[src/rtl/rnn_weight_streamer.sv]
// Writable ROWS x COLS weight store that replays one row
// as a valid/ready stream toward the MAC datapath.
module rnn_weight_streamer #(
  parameter int ROWS  = 4,
  parameter int COLS  = 32,
  parameter int WIDTH = 16,
  localparam int RW   = $clog2(ROWS),
  localparam int CW   = $clog2(COLS)
) (
  input  logic             clk,
  input  logic             rst_n,
  input  logic             wr_en,
  input  logic [RW-1:0]    wr_row,
  input  logic [CW-1:0]    wr_col,
  input  logic [WIDTH-1:0] wr_data,
  output logic             wr_err,
  input  logic             start,
  input  logic [RW-1:0]    row,
  output logic             busy,
  output logic             w_valid,
  input  logic             w_ready,
  output logic [WIDTH-1:0] w_data,
  output logic [CW-1:0]    w_col,
  output logic             w_last,
  output logic             done
);

  typedef enum logic [1:0] {
    S_IDLE,
    S_STREAM,
    S_DONE
  } state_t;

  localparam logic [RW:0]   ROWS_L  = (RW+1)'(ROWS);
  localparam logic [CW:0]   COLS_L  = (CW+1)'(COLS);
  localparam logic [CW-1:0] COL_MAX = CW'(COLS - 1);

  state_t state_q, state_d;
  logic [RW-1:0] row_q, row_d;
  logic [CW-1:0] col_q, col_d;
  logic          wr_err_q, wr_err_d;
  logic [WIDTH-1:0] mem_q [ROWS][COLS];
  logic [WIDTH-1:0] mem_d [ROWS][COLS];

  logic row_ok;
  logic wr_idx_ok;
  logic wr_hit;
  logic wr_ok;

  assign row_ok    = {1'b0, row} < ROWS_L;
  assign wr_idx_ok = ({1'b0, wr_row} < ROWS_L)
                   && ({1'b0, wr_col} < COLS_L);
  // The row being streamed is frozen so w_data cannot change under a beat
  assign wr_hit    = busy && (wr_row == row_q);
  assign wr_ok     = wr_en && wr_idx_ok && !wr_hit;

  always_comb begin
    state_d  = state_q;
    row_d    = row_q;
    col_d    = col_q;
    wr_err_d = wr_en && !wr_ok;
    mem_d    = mem_q;
    if (wr_ok) mem_d[wr_row][wr_col] = wr_data;
    unique case (state_q)
      S_IDLE: begin
        if (start && row_ok) begin
          row_d   = row;
          col_d   = '0;
          state_d = S_STREAM;
        end
      end
      S_STREAM: begin
        if (w_ready) begin
          if (col_q == COL_MAX) begin
            col_d   = '0;
            state_d = S_DONE;
          end else begin
            col_d = col_q + 1'b1;
          end
        end
      end
      S_DONE:  state_d = S_IDLE;
      default: state_d = S_IDLE;
    endcase
  end

  always_ff @(posedge clk or negedge rst_n) begin
    if (!rst_n) begin
      state_q  <= S_IDLE;
      row_q    <= '0;
      col_q    <= '0;
      wr_err_q <= 1'b0;
      for (int r = 0; r < ROWS; r++)
        for (int c = 0; c < COLS; c++)
          mem_q[r][c] <= '0;
    end else begin
      state_q  <= state_d;
      row_q    <= row_d;
      col_q    <= col_d;
      wr_err_q <= wr_err_d;
      mem_q    <= mem_d;
    end
  end

  assign w_valid = (state_q == S_STREAM);
  assign busy    = (state_q != S_IDLE);
  assign done    = (state_q == S_DONE);
  assign wr_err  = wr_err_q;
  assign w_data  = w_valid ? mem_q[row_q][col_q] : '0;
  assign w_col   = w_valid ? col_q : '0;
  assign w_last  = w_valid && (col_q == COL_MAX);

endmodule

[config.mk]
export PLATFORM = ihp-sg13g2
export DESIGN_NAME = rnn_weight_streamer
export DESIGN_NICKNAME = d
export VERILOG_FILES = /design/src/rtl/rnn_weight_streamer.sv
export SDC_FILE = /design/constraint.sdc
export NUM_CORES = 2
export LEC_CHECK = 0
export ABC_AREA = 1
export BUFFER_PORTS_ARGS = -buffer_cell sg13g2_buf_2
export CAP_MARGIN = 40
export CORE_MARGIN = 24
export CORE_UTILIZATION = 57
export DETAILED_ROUTE_END_ITERATION = 7
export PLACE_DENSITY = 0.78
export REMOVE_ABC_BUFFERS = 1
export SLEW_MARGIN = 20
export SYNTH_ARGS = -nofsm -noshare
export SYNTH_HDL_FRONTEND = slang
export SYNTH_SLANG_ARGS = --single-unit
[constraint.sdc]
create_clock -name clk -period 1.3 [get_ports clk]
set_clock_uncertainty 0.05 [all_clocks]
set_input_delay 0.065 -clock clk [delete_from_list [all_inputs] [get_ports clk]]
set_output_delay 0.065 -clock clk [all_outputs]
set_load 0.1 [all_outputs]
[ihp-sg13g2_excerpts/config.mk]
# Excerpt of ihp-sg13g2/config.mk
# A value set with ?= is a default, which the design's own settings replace.
export DONT_USE_CELLS += \
sg13g2_lgcp_1 \
sg13g2_sighold \
sg13g2_slgcp_1 \
sg13g2_dfrbp_2
export CORE_MARGIN ?= 17.5
export PLACE_DENSITY ?= 0.65
export MIN_ROUTING_LAYER    ?= Metal2
export MAX_ROUTING_LAYER    ?= Metal5
[ihp-sg13g2_excerpts/tech.lef]
# Excerpt of ihp-sg13g2/lef/sg13g2_tech.lef
LAYER Metal1
  TYPE ROUTING ;
  DIRECTION HORIZONTAL ;
  PITCH 0.42 ;
  WIDTH 0.16 ;
END Metal1
LAYER Metal2
  TYPE ROUTING ;
  DIRECTION VERTICAL ;
  PITCH 0.48 ;
  WIDTH 0.20 ;
END Metal2
LAYER Metal3
  TYPE ROUTING ;
  DIRECTION HORIZONTAL ;
  PITCH 0.42 ;
  WIDTH 0.20 ;
END Metal3
LAYER Metal4
  TYPE ROUTING ;
  DIRECTION VERTICAL ;
  PITCH 0.48 ;
  WIDTH 0.20 ;
END Metal4
LAYER Metal5
  TYPE ROUTING ;
  DIRECTION HORIZONTAL ;
  PITCH 0.42 ;
  WIDTH 0.20 ;
END Metal5
# Excerpt of ihp-sg13g2/lef/sg13g2_stdcell.lef
SITE CoreSite
  CLASS CORE ;
  SIZE 0.48 BY 3.78 ;
END CoreSite
[ihp-sg13g2_excerpts/setRC.tcl]
# Excerpt of ihp-sg13g2/setRC.tcl
# Resistance in kohm and capacitance in pF, per um of wire. Final timing uses extracted values instead.
set_layer_rc -layer Metal2 -resistance 2.53519E-03 -capacitance 1.69121E-04
set_layer_rc -layer Metal3 -resistance 1.54329E-03 -capacitance 1.82832E-04
set_layer_rc -layer Metal4 -resistance 6.31424E-04 -capacitance 1.66454E-04
set_layer_rc -layer Metal5 -resistance 6.84051E-04 -capacitance 8.57431E-05
set_wire_rc -signal -resistance 2.07259E-03 -capacitance 1.73072E-04
set_wire_rc -clock -resistance 2.48603E-03 -capacitance 1.44812E-04
[ihp-sg13g2_excerpts/cells.lib]
/* Excerpt of the cell library that the flow read, with its values unchanged. It holds, for a
   selection of cell families, the type with the most instances after synthesis. It also covers part
   of the worst setup path after synthesis. Some of that path's arcs have their delay table, in
   full. Everything else is left out. */
/* ihp-sg13g2/lib/sg13g2_stdcell_typ_1p20V_25C.lib */
library (sg13g2_stdcell_typ_1p20V_25C) {
  delay_model : table_lookup;
  capacitive_load_unit (1,pf);
  leakage_power_unit : "1pW";
  time_unit : "1ns";
  voltage_unit : "1V";
  nom_temperature : 25;
  nom_voltage : 1.2;
  operating_conditions (sg13g2_stdcell_typ_1p20V_25C) {
    process : 1;
    temperature : 25;
    voltage : 1.2;
  }
  lu_table_template (TIMING_DELAY_7x7ds1) {
    variable_1 : input_net_transition;
    variable_2 : total_output_net_capacitance;
  }
  cell (sg13g2_buf_16) {
    area : 45.36;
    pin (X) {
      direction : "output";
      function : "A";
      timing () {
        related_pin : "A";
        timing_sense : positive_unate;
        timing_type : combinational;
        cell_rise (TIMING_DELAY_7x7ds1) {
          index_1 ("0.0186, 0.0966, 0.174, 0.3294, 0.6408, 1.263, 2.5074");
          index_2 ("0.001, 0.3744, 0.624, 1.0368, 1.728, 2.88, 4.8");
          values ( \
            "0.0559696, 0.129942, 0.174003, 0.246122, 0.366899, 0.567565, 0.901839", \
            "0.09361, 0.168776, 0.212744, 0.284899, 0.405533, 0.606663, 0.940961", \
            "0.118026, 0.195208, 0.238981, 0.311206, 0.431669, 0.632459, 0.966917", \
            "0.153532, 0.234971, 0.278392, 0.350112, 0.470125, 0.670778, 1.00496", \
            "0.20233, 0.294003, 0.336776, 0.408536, 0.527923, 0.72739, 1.06152", \
            "0.267844, 0.375442, 0.419163, 0.490642, 0.60992, 0.808407, 1.14129", \
            "0.357741, 0.487835, 0.534002, 0.609052, 0.728364, 0.926306, 1.25873" \
          );
        }
      }
    }
    pin (A) {
      direction : "input";
      capacitance : 0.0170499;
    }
  }
  cell (sg13g2_dfrbpq_1) {
    area : 48.9888;
    cell_leakage_power : 510.516;
    pin (Q) {
      direction : "output";
      function : "IQ";
    }
    pin (CLK) {
      direction : "input";
      capacitance : 0.00276968;
    }
    pin (D) {
      direction : "input";
      capacitance : 0.00141962;
    }
    pin (RESET_B) {
      direction : "input";
      capacitance : 0.00508666;
    }
    ff (IQ,IQN) {
      clear : "RESET_B'";
      clocked_on : "CLK";
      next_state : "D";
    }
  }
  cell (sg13g2_inv_2) {
    area : 7.2576;
    pin (Y) {
      direction : "output";
      function : "!(A)";
      timing () {
        related_pin : "A";
        timing_sense : negative_unate;
        timing_type : combinational;
        cell_fall (TIMING_DELAY_7x7ds1) {
          index_1 ("0.0186, 0.0966, 0.174, 0.3294, 0.6408, 1.263, 2.5074");
          index_2 ("0.001, 0.0468, 0.078, 0.1296, 0.216, 0.36, 0.6");
          values ( \
            "0.0173028, 0.0716669, 0.106156, 0.163123, 0.258475, 0.417396, 0.68226", \
            "0.0342181, 0.117249, 0.15504, 0.213225, 0.308645, 0.46743, 0.732307", \
            "0.0429622, 0.15119, 0.195612, 0.259395, 0.357625, 0.516723, 0.781222", \
            "0.0539328, 0.201876, 0.259013, 0.336465, 0.4471, 0.613105, 0.878538", \
            "0.0687964, 0.27678, 0.354385, 0.456963, 0.594909, 0.787725, 1.07158", \
            "0.0883517, 0.380479, 0.491683, 0.632519, 0.819937, 1.06572, 1.40555", \
            "0.113438, 0.515765, 0.676644, 0.88139, 1.14059, 1.48104, 1.92428" \
          );
        }
      }
    }
    pin (A) {
      direction : "input";
      capacitance : 0.00567488;
    }
  }
  cell (sg13g2_nand2_1) {
    area : 7.2576;
    cell_leakage_power : 81.2456;
    pin (Y) {
      direction : "output";
      function : "!(A*B)";
    }
    pin (A) {
      direction : "input";
      capacitance : 0.00288593;
    }
    pin (B) {
      direction : "input";
      capacitance : 0.00297812;
    }
  }
  cell (sg13g2_o21ai_1) {
    area : 9.072;
    cell_leakage_power : 126.64;
    pin (Y) {
      direction : "output";
      function : "!((A1+A2)*B1)";
    }
    pin (A1) {
      direction : "input";
      capacitance : 0.00337155;
    }
    pin (A2) {
      direction : "input";
      capacitance : 0.0033406;
    }
    pin (B1) {
      direction : "input";
      capacitance : 0.00320963;
    }
  }
}
[Use of the excerpt's cells after synthesis]
Cells by type
  nand2_1: number 2359, total area 17120.7 µm²
  o21ai_1: number 2265, total area 20548.1 µm²
  dfrbpq_1: number 2058, total area 100819.0 µm²
  buf_16: number 192, total area 8709.1 µm²
  inv_2: number 5, total area 36.3 µm²
  other types (23): number 5233, total area 55531.4 µm²
  total: number 12112, total area 202764.5 µm²

[Worst setup path after synthesis, arc by arc]
OpenSTA, ideal clock, no wires.
Launch
  kind: register to output
  clock arrival at the launching flip-flop: 0.0000 ns
Arcs
  dfrbpq_1: pins CLK->Q, edges rise->rise, input transition 0.0000 ns, output load 0.0173 pF, arc delay 0.1948 ns
  buf_16: pins A->X, edges rise->rise, input transition 0.0798 ns, output load 0.0145 pF, arc delay 0.0882 ns
  inv_1: pins A->Y, edges rise->fall, input transition 0.0206 ns, output load 0.0028 pF, arc delay 0.0248 ns
  nor2_1: pins B->Y, edges fall->rise, input transition 0.0161 ns, output load 0.0039 pF, arc delay 0.0516 ns
  buf_4: pins A->X, edges rise->rise, input transition 0.0528 ns, output load 0.1180 pF, arc delay 0.1824 ns
  inv_2: pins A->Y, edges rise->fall, input transition 0.1314 ns, output load 0.0201 pF, arc delay 0.0776 ns
  nor2_1: pins B->Y, edges fall->rise, input transition 0.0557 ns, output load 0.0027 pF, arc delay 0.0566 ns
  buf_2: pins A->X, edges rise->rise, input transition 0.0482 ns, output load 0.0274 pF, arc delay 0.1110 ns
  buf_2: pins A->X, edges rise->rise, input transition 0.0671 ns, output load 0.1271 pF, arc delay 0.2623 ns
  nor2b_1: pins B_N->Y, edges rise->rise, input transition 0.2662 ns, output load 0.1000 pF, arc delay 0.7188 ns
End of the path
  data arrival time: 1.7680 ns
  required time: 1.1850 ns
  slack: -0.5830 ns

==> impl_metrics.env <==
export IMPL_violations="hold timing, fanout limit, setup timing"
export IMPL_netlist_instances=12112
export IMPL_antenna_found_initial=3
export IMPL_wire_per_inst_microns=35.4
export IMPL_drive_gt1_share_pct=23.3
export IMPL_path_delay_family="simple AND/OR/NAND/NOR gates"
export IMPL_grt_pass1_vias=98235
export IMPL_nWellTaps=0
export IMPL_wl_metal3_microns=224000
export IMPL_grt_util_all_layers_pct=15.4
export IMPL_status="finished, violations left"
export IMPL_ir_drop_mv=33.5
export IMPL_syn_to_final_growth_pct=21.1
export IMPL_cp_required_ns=1.19
export IMPL_cp_max_fo=8
export IMPL_r2r_cells=16
export IMPL_maxCapViolCount=0
export IMPL_dieArea_sq_mm=0.415
export IMPL_hpwl_microns=374000
export IMPL_powerDensity_mw_per_mm2=923
export IMPL_ys_warn_count=1
export IMPL_ys_top_cells_by_area="dfrbpq_1 (50%), o21ai_1 (10%), nand2_1 (8.4%)"
export IMPL_overflow=0
export IMPL_crit_type="reg -> out"
export IMPL_ys_flop_type="dfrbpq_1"
export IMPL_die_h_microns=644
export IMPL_cp_arrival_ns=2.41
export IMPL_setup_slack_ns=-1.22
export IMPL_hold_depth=5
export IMPL_worst_setup_path_start_kind="register"
export IMPL_drt_pass1_iterations=5
export IMPL_synth_cell_type_count=28
export IMPL_cts_hold_buf=24
export IMPL_tightest_slew_ns=0.378
export IMPL_drv_slew=0
export IMPL_synth_area_sq_mm=0.203
export IMPL_wl_metal2_microns=248000
export IMPL_dpl_cell_area_sq_mm=0.222
export IMPL_cts_root_buffer="buf_16"
export IMPL_drt_iter0_markers=10354
export IMPL_postRouteAntennaNets=0
export IMPL_worst_path_max_delay_cell="dfrbpq_2"
export IMPL_drv_fanout=3
export IMPL_grt_pass1_wl_microns=763000
export IMPL_cts_tree="built"
export IMPL_finalCritPeriodShare_pct=194
export IMPL_stdcell_area_sq_mm=0.246
export IMPL_power_mw=227
export IMPL_max_freq_mhz=396
export IMPL_clock_path_buffers=4
export IMPL_cts_htree_levels=6
export IMPL_timing_hold_ws_ns=-0.0460
export IMPL_final_nets=15419
export IMPL_synth_most_common_cell="nand2_1"
export IMPL_dr_wl_metal4_microns=70300
export IMPL_hp_class="in -> reg"
export IMPL_yosys_register_bits=2058
export IMPL_synth_avg_cell_area_sq_um=16.7
export IMPL_relSlewSlack_pct=84.9
export IMPL_die_x_microns=644
export IMPL_final_min_clock_period_ns=2.52
export IMPL_synth_top_area_share_pct=49.7
export IMPL_max_stage_delay_ns=0.27
export IMPL_worstSkewPairLatency_ns=0.46
export IMPL_row_count=157
export IMPL_via_per_inst=6.90
export IMPL_clk_pin_slew_ns=0.02
export IMPL_endpoint_kind="primary output"
export IMPL_synth_seq_area_share_pct=49.7
export IMPL_initial_utilization_pct=57.3
export IMPL_cts_buffers=339
export IMPL_drc=0
export IMPL_yosys_top_cells_count="nand2_1 (2359), o21ai_1 (2265), dfrbpq_1 (2058)"
export IMPL_synth_area_leader_cell="dfrbpq_1"
export IMPL_path_depth=15
export IMPL_cts_sinks=2058
export IMPL_setup_violations_final=2078
export IMPL_rsz0062_at_grt="yes"
export IMPL_grt_max_degree=17
export IMPL_power_leakage_nw=9210
export IMPL_cp_cell_sequence="buf_8 -> buf_8 -> buf_1 -> nand3_1 -> nand3_1 -> buf_4 -> nand2_1 -> nor2_2 -> nand2_2 -> nand3_1 -> nand2_1 -> nand2_2 -> nand2_2 -> buf_8 -> buf_16"
export IMPL_io_pins=56
export IMPL_fillCellCount=14148
export IMPL_hold_viol=1
export IMPL_io_buffers=55
export IMPL_wl_microns=545000
export IMPL_route_vias_total=106286
export IMPL_path_buf_inv=6
export IMPL_coreArea_sq_mm=0.354
export IMPL_gp_congestion=0.514
state kept, by name, summed over array words and instances, names as in the netlist:
name / cells
col_q: 5
state_q: 2
wr_err: 1
mem_q: 2048
row_q: 2
timing repair:
| item | 4_1_cts | 5_1_grt |
|---|---|---|
| setup endpoints to repair | 2081 | 2081 |
| setup buffers | 50 | 86 |
| pin swaps | 146 | 195 |
| endpoints found under the hold margin | 336 | 1 |
| gates resized for setup | 608 | 469 |
worst min-delay path: cells and delay by family:
family,cells,cell delay (ns)
AND/OR/NAND/NOR,2,0.10
buffers and inverters,2,0.19
XOR/XNOR,1,0.07
power breakdown:
part	switching (mW)	total, mW	internal, mW
logic	39.9	69.3	29.4
clock network	20.4	59.2	38.7
registers	2.65	98.1	95.5
total	63.0	227	164
placed cells by master, fill, tap and decap left out, types with 26 or more instances in the layout:
cell type	instances
buf_8	670
a21oi_2	81
nand2_2	1190
nand3b_1	117
nor2_1	336
buf_16	516
o21ai_1	2265
dfrbpq_1	2053
nand2b_1	940
nor2_2	143
nand3_1	829
a21oi_1	414
nand2_1	2130
buf_4	296
buf_1	2352
buf_2	653
inv_1	307
nor2b_1	26
final cells by class:
class                   count  area, sq um  share of cell area (%)
flip-flops and latches   2058       101000                    41.0
multi-input cells        8509        76100                    31.0
repair buffers           4165        51200                    20.8
clock buffers             346        15700                    6.39
inverters                 316         1770                   0.720
diodes                      3         16.3                 0.00665
per-stage QoR:
stage / util [%] / hold WS [ns] / setup TNS, ns / worst slack, ns / instances
6_report: 69.4 / -0.0460 / -1318.68 / -1.22 / 15397
5_1_grt: 69.4 / -0.202 / -1460.17 / -1.46 / 15394
4_1_cts: 68.2 / 0.00557 / -1182.98 / -1.27 / 15335
3_5_place_dp: 62.7 / 0.219 / -2286.25 / -1.48 / 14933
3_3_place_gp: 62.6 / 0.210 / -1279.80 / -1.14 / 14921
2_1_floorplan: - / 0.105 / - / -21.87 / 10883
logic make-up after synthesis:
group,synth area share [%]
AOI/OAI and AO/OA,12.4
xor gates and xnor gates,0.0143
buffers and inverters,13.6
DFF,49.7
and+or+nand+nor,24.3
routing by layer:
metal,track usage [%],vias to the layer above,part of all wire [%]
Metal5,0.117,-,0.65
Metal4,2.17,224,13
Metal3,23.5,7757,41
Metal2,37.5,50602,45
Metal1,-,47703,-
final timing paths:
| check | startpoint | end | slack (ns) |
|---|---|---|---|
| worst max-delay path | row_q[1] | w_data[12] | -1.22 |
| worst min-delay path | wr_row[0] | wr_err | -0.05 |
| worst max register to register | row_q[0] | mem_q[1020] | -0.83 |
| worst min register to register | mem_q[857] | mem_q[857] | 0.23 |
| max in group asynchronous | rst_n | mem_q[897] | 0.24 |
| min in group asynchronous | rst_n | mem_q[671] | 0.25 |
Power figures use the tool's default switching activity.
